`src/rtl/param_seq_det_pkg.sv`:
```
// seqdet_pkg: FSM state encoding and reset configuration for param_seq_det
package seqdet_pkg;
  typedef enum logic [1:0] {FILL, SEARCH, HIT} state_e;
  localparam logic [3:0] RST_PATTERN = 4'b0110;
  localparam int         RST_LEN     = 4;
  localparam logic       RST_OVERLAP = 1'b1;
endpackage

```
`src/rtl/param_seq_det_if.sv`:
```
// param_seq_det_if: serial data, configuration and result bundle of param_seq_det
interface param_seq_det_if #(
  parameter int MAX_LEN = 8,
  parameter int CNT_W   = 16
) ();
  localparam int LW = $clog2(MAX_LEN + 1);
  logic               en;
  logic               data_in;
  logic               cfg_load;
  logic [MAX_LEN-1:0] pattern;
  logic [LW-1:0]      pat_len;
  logic               overlap;
  logic               clr_cnt;
  logic               data_out;
  logic               cfg_err;
  logic [CNT_W-1:0]   match_cnt;
  modport master (
    output en, data_in, cfg_load, pattern, pat_len, overlap, clr_cnt,
    input  data_out, cfg_err, match_cnt
  );
  modport slave (
    input  en, data_in, cfg_load, pattern, pat_len, overlap, clr_cnt,
    output data_out, cfg_err, match_cnt
  );
endinterface

```
`src/rtl/param_seq_det_sat_counter.sv`:
```
// sat_counter: saturating up-counter with synchronous clear that beats increment
module sat_counter #(
  parameter int CNT_W = 16
) (
  input  logic             clk,
  input  logic             rst,
  input  logic             inc,
  input  logic             clr,
  output logic [CNT_W-1:0] cnt
);
  logic [CNT_W-1:0] cnt_q, cnt_d;
  // clear first, otherwise count up and stick at all-ones
  always_comb cnt_d = clr ? '0 : (inc && !(&cnt_q)) ? cnt_q + CNT_W'(1) : cnt_q;
  // counter register, active-low synchronous reset
  always_ff @(posedge clk) begin
    if (!rst) cnt_q <= '0;
    else cnt_q <= cnt_d;
  end
  assign cnt = cnt_q;
endmodule

```
`src/rtl/param_seq_det.sv`:
```
// param_seq_det: configurable serial pattern detector; SEQDET_MATCH_CNT_EN builds in the match counter
module param_seq_det
  import seqdet_pkg::*;
#(
  parameter int MAX_LEN = 8,
  parameter int CNT_W   = 16
) (
  input logic            clk,
  input logic            rst,
  param_seq_det_if.slave bus
);
  localparam int LW = $clog2(MAX_LEN + 1);
  state_e             state_q, state_d;
  logic [MAX_LEN-1:0] hist_q, hist_d, pattern_q, pattern_d;
  logic [MAX_LEN-1:0] mask, hist_base, hist_sh;
  logic [LW-1:0]      fill_q, fill_d, len_q, len_d, fill_base, fill_sh;
  logic               overlap_q, overlap_d;
  logic               cfg_err, drop, match, hit;
  assign cfg_err = (len_q == '0) || (int'(len_q) > MAX_LEN);
  // low len_q bits of the history take part in the comparison
  always_comb begin
    mask = '0;
    for (int i = 0; i < MAX_LEN; i++) mask[i] = (i < int'(len_q));
  end
  // shift candidate: non-overlapping mode restarts from an empty history after a hit
  always_comb begin
    drop      = (state_q == HIT) && !overlap_q;
    hist_base = drop ? '0 : hist_q;
    fill_base = drop ? '0 : fill_q;
    hist_sh   = {hist_base[MAX_LEN-2:0], bus.data_in};
    fill_sh   = (fill_base < len_q) ? fill_base + LW'(1) : fill_base;
    match     = !cfg_err && (fill_sh >= len_q) && (((hist_sh ^ pattern_q) & mask) == '0);
    hit       = bus.en && !bus.cfg_load && match;
  end
  // next state: a load wins over data, an illegal config parks the FSM in FILL
  always_comb begin
    state_d   = state_q;
    hist_d    = hist_q;
    fill_d    = fill_q;
    pattern_d = pattern_q;
    len_d     = len_q;
    overlap_d = overlap_q;
    if (bus.cfg_load) begin
      pattern_d = bus.pattern;
      len_d     = bus.pat_len;
      overlap_d = bus.overlap;
      hist_d    = '0;
      fill_d    = '0;
      state_d   = FILL;
    end else if (cfg_err) begin
      state_d = FILL;
    end else if (bus.en) begin
      hist_d  = hist_sh;
      fill_d  = fill_sh;
      state_d = match ? HIT : (fill_sh >= len_q) ? SEARCH : FILL;
    end
  end
  // state and shadow configuration registers, active-low synchronous reset
  always_ff @(posedge clk) begin
    if (!rst) begin
      state_q   <= FILL;
      hist_q    <= '0;
      fill_q    <= '0;
      pattern_q <= MAX_LEN'(RST_PATTERN);
      len_q     <= LW'(RST_LEN);
      overlap_q <= RST_OVERLAP;
    end else begin
      state_q   <= state_d;
      hist_q    <= hist_d;
      fill_q    <= fill_d;
      pattern_q <= pattern_d;
      len_q     <= len_d;
      overlap_q <= overlap_d;
    end
  end
  assign bus.data_out = (state_q == HIT);
  assign bus.cfg_err  = cfg_err;
`ifdef SEQDET_MATCH_CNT_EN
  sat_counter #(.CNT_W(CNT_W)) u_cnt (
    .clk(clk),
    .rst(rst),
    .inc(hit),
    .clr(bus.clr_cnt),
    .cnt(bus.match_cnt)
  );
`else
  logic unused_cnt;
  assign unused_cnt    = ^{bus.clr_cnt, hit};
  assign bus.match_cnt = {CNT_W{1'b0}};
`endif
endmodule

```
`src/flat_wrapper.sv`:
```
// flat-port wrapper written by rule: the top's interface ports become plain ports
module param_seq_det_flat import seqdet_pkg::*;
#(
  parameter int MAX_LEN = 8,
  parameter int CNT_W   = 16
)
  (clk, rst, bus_en, bus_data_in, bus_cfg_load, bus_pattern, bus_pat_len, bus_overlap, bus_clr_cnt, bus_data_out, bus_cfg_err, bus_match_cnt);
  param_seq_det_if #(.MAX_LEN(MAX_LEN), .CNT_W(CNT_W)) bus_i ();
  input logic clk;
  input logic rst;
  input wire logic [$bits(bus_i.en)-1:0] bus_en;
  input wire logic [$bits(bus_i.data_in)-1:0] bus_data_in;
  input wire logic [$bits(bus_i.cfg_load)-1:0] bus_cfg_load;
  input wire logic [$bits(bus_i.pattern)-1:0] bus_pattern;
  input wire logic [$bits(bus_i.pat_len)-1:0] bus_pat_len;
  input wire logic [$bits(bus_i.overlap)-1:0] bus_overlap;
  input wire logic [$bits(bus_i.clr_cnt)-1:0] bus_clr_cnt;
  output wire logic [$bits(bus_i.data_out)-1:0] bus_data_out;
  output wire logic [$bits(bus_i.cfg_err)-1:0] bus_cfg_err;
  output wire logic [$bits(bus_i.match_cnt)-1:0] bus_match_cnt;
  assign bus_i.en = bus_en;
  assign bus_i.data_in = bus_data_in;
  assign bus_i.cfg_load = bus_cfg_load;
  assign bus_i.pattern = bus_pattern;
  assign bus_i.pat_len = bus_pat_len;
  assign bus_i.overlap = bus_overlap;
  assign bus_i.clr_cnt = bus_clr_cnt;
  assign bus_data_out = bus_i.data_out;
  assign bus_cfg_err = bus_i.cfg_err;
  assign bus_match_cnt = bus_i.match_cnt;
  param_seq_det #(.MAX_LEN(MAX_LEN), .CNT_W(CNT_W)) u_core (.clk(clk), .rst(rst), .bus(bus_i));
endmodule
```
`config.mk`:
```
export PLATFORM = ihp-sg13g2
export DESIGN_NAME = param_seq_det_flat
export DESIGN_NICKNAME = d
export VERILOG_FILES = /design/src/rtl/param_seq_det_pkg.sv /design/src/rtl/param_seq_det_if.sv /design/src/rtl/param_seq_det_sat_counter.sv /design/src/rtl/param_seq_det.sv /design/src/flat_wrapper.sv
export SDC_FILE = /design/constraint.sdc
export NUM_CORES = 1
export LEC_CHECK = 0
export ABC_AREA = 1
export BUFFER_PORTS_ARGS = -buffer_cell sg13g2_buf_2
export CAP_MARGIN = 20
export CORE_MARGIN = 20
export CORE_UTILIZATION = 25
export CTS_BUF_LIST = sg13g2_buf_4 sg13g2_buf_8 sg13g2_buf_16
export CTS_CLUSTER_DIAMETER = 50
export DETAILED_ROUTE_END_ITERATION = 6
export GPL_ROUTABILITY_DRIVEN = 1
export PLACE_DENSITY = 0.4
export SLEW_MARGIN = 30
export SYNTH_ARGS = -nofsm -noshare
export SYNTH_HDL_FRONTEND = slang
export SYNTH_SLANG_ARGS = --single-unit
```
`constraint.sdc`:
```
create_clock -name clk -period 2.2 [get_ports clk]
set_input_delay 0.11 -clock clk [delete_from_list [all_inputs] [get_ports clk]]
set_output_delay 0.11 -clock clk [all_outputs]
set_load 0.03 [all_outputs]
```
=== Word-level counts from Yosys, hierarchy flattened ===
Cells that the tools add are included.

* Register bits after elaboration: 26
* Input port bits: 19
* Logic and storage cells: 39
* Output and inout bits: 18

* Equal/unequal tests: 1
* Reductions and logical operators: 11
* Bitwise operators: 4
* Add/subtract/negate cells: 1
* $lt $le $gt $ge: 11
* Muxes and demuxes: 5

{| class="wikitable"
|+ Operator list
! operator !! count
|-
| 3-bit by 4-bit less-than comparator with 1-bit output, first input constant || 4
|-
| 8-bit bitwise AND || 1
|-
| 8-bit zero test || 1
|-
| 1-bit by 4-bit less-than comparator with 1-bit output, first input constant || 2
|-
| 2-bit by 4-bit less-than comparator with 1-bit output, first input constant || 2
|-
| 4-bit 2-to-1 mux || 2
|-
| 8-bit bitwise XOR || 1
|-
| 7-bit 2-to-1 mux || 1
|-
| 4-bit by 1-bit adder with 4-bit output, second input constant || 1
|-
| 4-bit >= comparator || 1
|-
| 4-bit greater-than comparator, second input constant || 1
|-
| 4-bit zero test || 1
|-
| 4-bit less-than comparator || 1
|-
| 1-bit logical AND || 3
|-
| 3-bit OR reduction || 1
|-
| 2-bit equality test, second input constant || 1
|-
| 1-bit zero test || 2
|-
| 2-bit 2-to-1 mux || 1
|-
| 1-bit inverter || 2
|-
| 2-bit AND reduction || 1
|-
| 2-bit OR reduction || 1
|-
| 1-bit logical OR || 1
|-
| 1-bit 2-to-1 mux || 1
|}

=== Longest topological paths before layout ===
Gate-level depths: netlist of run 1.

* Word-level depth: 9
* Mapped depth: 16
* Depth with buffers taken out: 16

=== Worst setup path before layout of run 1 ===
Ideal clock, no wire load.

* Path type: register to register
* Start point: register u_core.state_q[0]
* End point: register u_core.state_q[0]
* Path buffers: 0
* Arrival time: 1.278 ns
* Data required time: 2.076 ns
* Stages on the path, launching flop included: 14
* Setup slack: 0.798 ns
* Library setup time: 0.124 ns
* Clock period less this slack: 1.402 ns
* Path through: dfrbpq_1 -> inv_1 -> nand3_1 -> nand2_2 -> nor2_1 -> o21ai_1 -> nand4_1 -> nor2_1 -> nor3_1 -> nor2_1 -> nand2_1 -> nand2_1 -> nand2_1 -> a21oi_1

* Cells in the longest elaborated chain, start to end: 9
* Elaborated cells on any way between the ends: 15
* Those cells by class: add/sub (1); order compare (2); eq/ne (1); mux (5); bitwise (2); reduce/logical (4)

{| class="wikitable"
|+ Ends and longest elaborated chain
! item !! line !! RTL
|-
| start: declaration || param_seq_det.sv:13 || <nowiki>state_e state_q, state_d;</nowiki>
|-
| start signal: assignment || param_seq_det.sv:68 || <nowiki>state_q <= state_d;</nowiki>
|-
| 2-bit equality test (*) || param_seq_det.sv:27 || <nowiki>drop = (state_q == HIT) && !overlap_q;</nowiki>
|-
| 1-bit logical AND (*) || param_seq_det.sv:27 ||
|-
| 4-bit 2-to-1 mux || param_seq_det.sv:29 || <nowiki>fill_base = drop ? '0 : fill_q;</nowiki>
|-
| 4-bit by 1-bit adder with 4-bit output or 4-bit less-than comparator (tied branches) || param_seq_det.sv:31 || <nowiki>fill_sh = (fill_base < len_q) ? fill_base + LW'(1) : fill_base;</nowiki>
|-
| 4-bit 2-to-1 mux || param_seq_det.sv:31 ||
|-
| 4-bit >= comparator || param_seq_det.sv:32, param_seq_det.sv:55 ||
|-
| 1-bit logical AND (2 in series) || param_seq_det.sv:32 || <nowiki>match = !cfg_err && (fill_sh >= len_q) && (((hist_sh ^ pattern_q) & mask) == '0);</nowiki>
|-
| 2-bit 2-to-1 mux (*) || param_seq_det.sv:55 || <nowiki>state_d = match ? HIT : (fill_sh >= len_q) ? SEARCH : FILL;</nowiki>
|}

Every way passes the cells marked *; elsewhere a longest branch is shown, timed or not.
A chain may end at the register's enable or synchronous reset.

=== Final worst setup path of run 1 ===
* Start point: register u_core.state_q[0]
* End point: register u_core.state_q[1]

* Cells in the longest elaborated chain, start to end: 9
* Elaborated cells on any way between the ends: 14
* Those cells by class: add/sub (1); order compare (2); eq/ne (1); mux (4); bitwise (2); reduce/logical (4)

{| class="wikitable"
|+ Ends and longest elaborated chain
! item !! line
|-
| 2-bit equality test (*) || param_seq_det.sv:27
|-
| 1-bit logical AND (*) || param_seq_det.sv:27
|-
| 4-bit 2-to-1 mux || param_seq_det.sv:29
|-
| 4-bit by 1-bit adder with 4-bit output or 4-bit less-than comparator (tied branches) || param_seq_det.sv:31
|-
| 4-bit 2-to-1 mux || param_seq_det.sv:31
|-
| 4-bit >= comparator || param_seq_det.sv:32
|-
| 1-bit logical AND || param_seq_det.sv:32
|-
| 1-bit logical AND (*) || param_seq_det.sv:32
|-
| 2-bit 2-to-1 mux (*) || param_seq_det.sv:55
|}

Marks and branches as above.

==> results.cfg, run 1 <==
[logic_synthesis]
synth_comb_area_leader = simple AND/OR/NAND/NOR gates
ys_warn_count = 1
syn_avg_cell_area_um2 = 13.2
synth_top_cell_area_share = 0.451
yosys.area_share.xor_xnor = 0.0463
synth_mux_area_frac = 0
synth_compound_area_frac = 0.166
syn_area_um2 = 2820
synth_most_common_cell = nand2_1
ys_ff_latch = 26
synth_area_leader_cell = dfrbpq_1
synth_cell_types = 21
synthFlopType = dfrbpq_1
yosys.area_share.simple = 0.220
synthTopCellsByArea = dfrbpq_1 45%, nand2_1 9.3%, a21oi_1 8.4%, o21ai_1 7.7%, buf_1 5.7%
syn_inst = 214
netlist_top_cells_count = 36 x nand2_1, 27 x inv_1, 26 x a21oi_1, 26 x dfrbpq_1, 24 x o21ai_1
ys_seq_area_frac = 0.451

[route]
metal4RoutedLength_um = 66
wl_metal2_um = 2750
dr_wl_metal3_um = 2630
routedWlPerCell_um = 20.5
first_pass_iters = 4
dr_total_vias = 1328
antenna_left = 0
post-route-drc-count = 0
drtIter0Drc = 36
viasPerCell = 4.99
wirelength_um = 5450

[floorplanning]
die_x_um = 146
nWellTaps = 0
dieHeight_um = 146
dieArea_um2 = 21400
row_count = 27
boundaryPins = 37
start_util = 0.261
core_area_um2 = 10800

[cts]
postCtsHoldBufs = 0
clock_path_buffers = 2
htree_num_levels = 2
cts_buffers = 5
cts.sinks = 26
cts_tree = built
cts_setup_buffers = 0
cts_resized = 0
insertion_delay_ns = 0.20
cts_root_buffer = buf_4
clkTransAtPathRegs_ns = 0.05

[layout]
fin_cells = 266
fin_nets = 285
fillerInstances = 787
diodes = 0
drive_above_1_share = 0.102
area_growth_pct = 15.7

[place]
dp_hpwl_um = 4530
placedCellCount = 259
io_buffers = 19
place.gp.congestion = 0.502

[global_routing]
grt_use_total = 0.0366
grt_overflow = 0
antenna_found_initial = 0
grt_max_degree = 9
grt_pass1_vias = 1410
grt_pass1_wl_um = 8730

[sta]
finalHoldViolCount = 0
tightest_slew_ns = 0.336
rsz0062_at_grt = no
relSlewSlack = 0.866
drv_fanout = 0
fin_crit_ns = 1.74
tns_ns = 0
fin_crit_sh = 0.789
fmax_ghz = 0.576
slew_viol_final = 0
finClkSkew_ns = 0.00612
setup_viol = 0

[worst_setup_path]
r2r_slack_ns = 0.46
worst-path-max-fanout = 6
arrival_ns = 1.81
cp-start-kind = flip-flop
critical_path_class = reg -> reg
setup.worst_path.end_class = flip-flop
worstPathRequired_ns = 2.27

[flow_run]
max_cap_viol_count = 0

[min_path]
hp-class = in -> reg

[pwr]
p_total_mw = 0.994
peakVddDrop_v = 0.00239
power.density_nw_per_um2 = 304
p_leak_nw = 469

[run_status]
status = finished, final reports clean
worst max-delay path: stages (launching register included):
cell and delay, ns:
dfrbpq_1 0.22, inv_1 0.04, nand3_1 0.23, nand2_2 0.11, nand2_1 0.07, nand2_1 0.06
nand3_1 0.17, nand4_1 0.15, nand2_1 0.14, nor2b_1 0.08, nor2b_1 0.04, nor2_1 0.06
nand2_1 0.05, nand2_1 0.06, nand2_1 0.06, a21oi_1 0.07
routing by layer:
| metal | vias up | global-route usage | share of wire |
|---|---|---|---|
| Metal1 | 757 | - | - |
| Metal2 | 559 | 0.0845 | 0.50 |
| Metal3 | 12 | 0.0643 | 0.48 |
| Metal4 | 0 | 0 | 0.012 |
| Metal5 | - | 0 | 0 |
through the flow:
step	util	hold slack, ns	cell area, um^2	setup slack (ns)
floorplan	-	0.197	3110	0.798
global placement	0.294	0.286	3180	0.443
detailed placement	0.294	0.282	3180	0.478
CTS	0.302	0.0688	3270	0.449
global route	0.302	0.0590	3270	0.222
finish	0.302	0.0811	3270	0.463
sequential cells by signal, summed over array words and instances (netlist names):
register / flops
u_core.len_q: 4
u_core.fill_q: 4
u_core.overlap_q: 1
u_core.state_q: 2
u_core.pattern_q: 8
u_core.hist_q: 7
final timing paths:
kind | depth (start not counted) | startpoint | to
max | 15 | u_core.state_q[0] | u_core.state_q[1]
max reg2reg | 15 | u_core.state_q[0] | u_core.state_q[1]
min | 3 | bus_pattern[5] | u_core.pattern_q[5]
min reg2reg | 2 | u_core.hist_q[0] | u_core.hist_q[0]
report_power, final:
| part | internal [mW] | total, mW | switching [mW] |
|---|---|---|---|
| sequential | 0.661 | 0.672 | 0.0116 |
| clock | 0.0870 | 0.194 | 0.107 |
| combinational | 0.0421 | 0.127 | 0.0853 |
cells by family (layout without fill, tap and decap cells):
| family | Yosys count | count (layout) |
|---|---|---|
| AO/OA/AOI/OAI | 51 | 51 |
| XOR/XNOR | 9 | 9 |
| buffers and inverters | 50 | 62 |
| flip-flops | 26 | 26 |
| other | 2 | 42 |
| AND/OR/NAND/NOR | 76 | 76 |
layout make-up:
| cell class | count | area, um^2 | share of cell area |
|---|---|---|---|
| inverters | 27 | 147 | 0.0450 |
| tie cells | 42 | 305 | 0.0933 |
| repair buffers | 28 | 240 | 0.0733 |
| clock inverters | 2 | 10.9 | 0.00333 |
| clock buffers | 5 | 72.6 | 0.0222 |
| multi-input cells | 136 | 1220 | 0.373 |
| flip-flops and latches | 26 | 1270 | 0.390 |
cell usage in the layout, fill, tap and decap left out, drive strengths merged:
cell type | Yosys | routed
and4 | 1 | 1
nand3 | 13 | 13
buf | 23 | 33
nor3 | 5 | 5
nor2 | 13 | 13
nand4 | 1 | 1
and3 | 1 | 1
o21ai | 24 | 24
a21oi | 26 | 26
tielo | 1 | 16
nor2b | 5 | 5
a221oi | 1 | 1
dfrbpq | 26 | 26
xor2 | 2 | 2
inv | 27 | 29
xnor2 | 7 | 7
tiehi | 1 | 26
nand2 | 37 | 37
No activity file was read; power rests on OpenSTA's default activity.
==> run 2, diff against run 1 <==
Clock period 2.2 ns to 1.73 ns, I/O delays scaled along.
==> run 2 against run 1 <==
  * Utilization up 0.87 points
  * Final area up 2.9%
  * Register-to-register slack worse by 0.28 ns
  * Combinational power up 30%
  * Sequential share of layout area down 1.1 points
  * Cell count up 3.8%
  * Global-route usage about the same
  * Wire length up 1.5%
==> results.cfg, run 2 (synthesis results as in run 1) <==
[floorplanning]
start_util = 0.261
die_x_um = 146
nWellTaps = 0
dieArea_um2 = 21400
core_area_um2 = 10800
row_count = 27
dieHeight_um = 146
boundaryPins = 37

[sta]
drv_fanout = 0
setup_viol = 0
fin_hold_ws_ns = 0.0575
tightest_slew_ns = 0.298
rsz0062_at_grt = no
tns_ns = 0
fmax_ghz = 0.645
finalHoldViolCount = 0
fin_crit_sh = 0.897
setup_ws_ns = 0.179
relSlewSlack = 0.881
fin_crit_ns = 1.55
finClkSkew_ns = 0.00520
slew_viol_final = 0

[place]
place.gp.congestion = 0.497
placed_area_um2 = 3210
placedCellCount = 263
dp_hpwl_um = 4520
preCtsSetupSlack_ns = 0.104
io_buffers = 19

[route]
antenna_left = 0
dr_total_vias = 1350
first_pass_iters = 4
metal4RoutedLength_um = 19
drtIter0Drc = 32
wirelength_um = 5530
viasPerCell = 4.89
routedWlPerCell_um = 20.0
dr_wl_metal3_um = 2560
wl_metal2_um = 2950
post-route-drc-count = 0

[layout]
final_core_util = 0.311
fillerInstances = 781
area_growth_pct = 19.1
final_common_cell = nand2_1
final_cell_area_um2 = 3360
diodes = 0
largest_reg_flops = 8
reg.largest.list = u_core.pattern_q (8), u_core.hist_q (7)
drive_above_1_share = 0.116
regMostFlops = u_core.pattern_q
multi_input_area_um2 = 1220
layout_common_cells = 35 x nand2_1, 29 x inv_1, 26 x a21oi_1, 26 x dfrbpq_1, 26 x tiehi
fin_cells = 276
register_area_um2 = 1270
fin_nets = 295

[pwr]
peakVddDrop_v = 0.00193
power_frac_comb = 0.130
p_sw_frac = 0.206
power_frac_seq = 0.674
switchingPower_mw = 0.262
p_leak_nw = 466
p_total_mw = 1.27
power.density_nw_per_um2 = 377
p_int_mw = 1.01
clkPwrFrac = 0.195

[cts]
cts_tree = built
cts_root_buffer = buf_4
cts_buffers = 5
insertion_delay_ns = 0.20
clkTransAtPathRegs_ns = 0.05
clock_path_buffers = 2
htree_num_levels = 2
cts.sinks = 26

[worst_setup_path]
critical_path_class = reg -> reg
setup.worst_path.end_class = flip-flop
cp-start-kind = flip-flop
worst-path-max-fanout = 7
worstPathRequired_ns = 1.81
r2r_slack_ns = 0.18
arrival_ns = 1.63

[flow_run]
max_cap_viol_count = 0

[global_routing]
grt_pass1_vias = 1448
antenna_found_initial = 0
grt_use_total = 0.0367
grt_max_degree = 9
grt_overflow = 0
grt_pass1_wl_um = 8720

[min_path]
hp-class = in -> reg

[run_status]
status = finished, final reports clean
## run 2: critical path: stages, from the launching register on
cell and delay (ns):
dfrbpq_1 0.22, inv_1 0.05, nand3_1 0.05, buf_4 0.10, buf_1 0.07, buf_1 0.14, nand2_1 0.11, xnor2_1 0.12
a221oi_1 0.13, nand3_1 0.12, nand2_1 0.07, and3_1 0.11, nand2_1 0.06, a21oi_1 0.07
## run 2: final cells by class
cell class / instances / area share
Clock buffer: 5 / 0.0216
Tie cell: 42 / 0.0907
Multi-Input combinational cell: 136 / 0.364
Sequential cell: 26 / 0.379
Inverter: 27 / 0.0437
Clock inverter: 2 / 0.00324
Timing Repair Buffer: 38 / 0.0982
## run 2: timing repair
item | 4_1_cts | 5_1_grt
setup buffers | 0 | 6
setup endpoints to repair | 0 | 2
resized for setup | 0 | 2
hold buffers | 0 | 0
## run 2: power by group through the flow
stage	registers (mW)	clock network, mW	logic, mW
finish	0.855	0.248	0.165
global route	0.857	0.287	0.188
CTS	0.855	0.265	0.163
detailed placement	0.867	0	0.162
global placement	0.867	0	0.163
floorplan	0.861	0	0.126
## run 2: metal layers
layer / vias up / GRT usage / part of all wire
Metal1: 780 / - / -
Metal2: 564 / 0.0847 / 0.53
Metal3: 6 / 0.0644 / 0.46
Metal4: 0 / 0 / 0.0034
Metal5: - / 0 / 0
## run 2: final timing paths
| kind | startpoint | endpoint | cells past startpoint |
|---|---|---|---|
| min reg2reg | u_core.hist_q[0] | u_core.hist_q[0] | 2 |
| min | bus_pattern[7] | u_core.pattern_q[7] | 3 |
| max reg2reg | u_core.overlap_q | u_core.state_q[1] | 13 |
| max | u_core.overlap_q | u_core.state_q[1] | 13 |
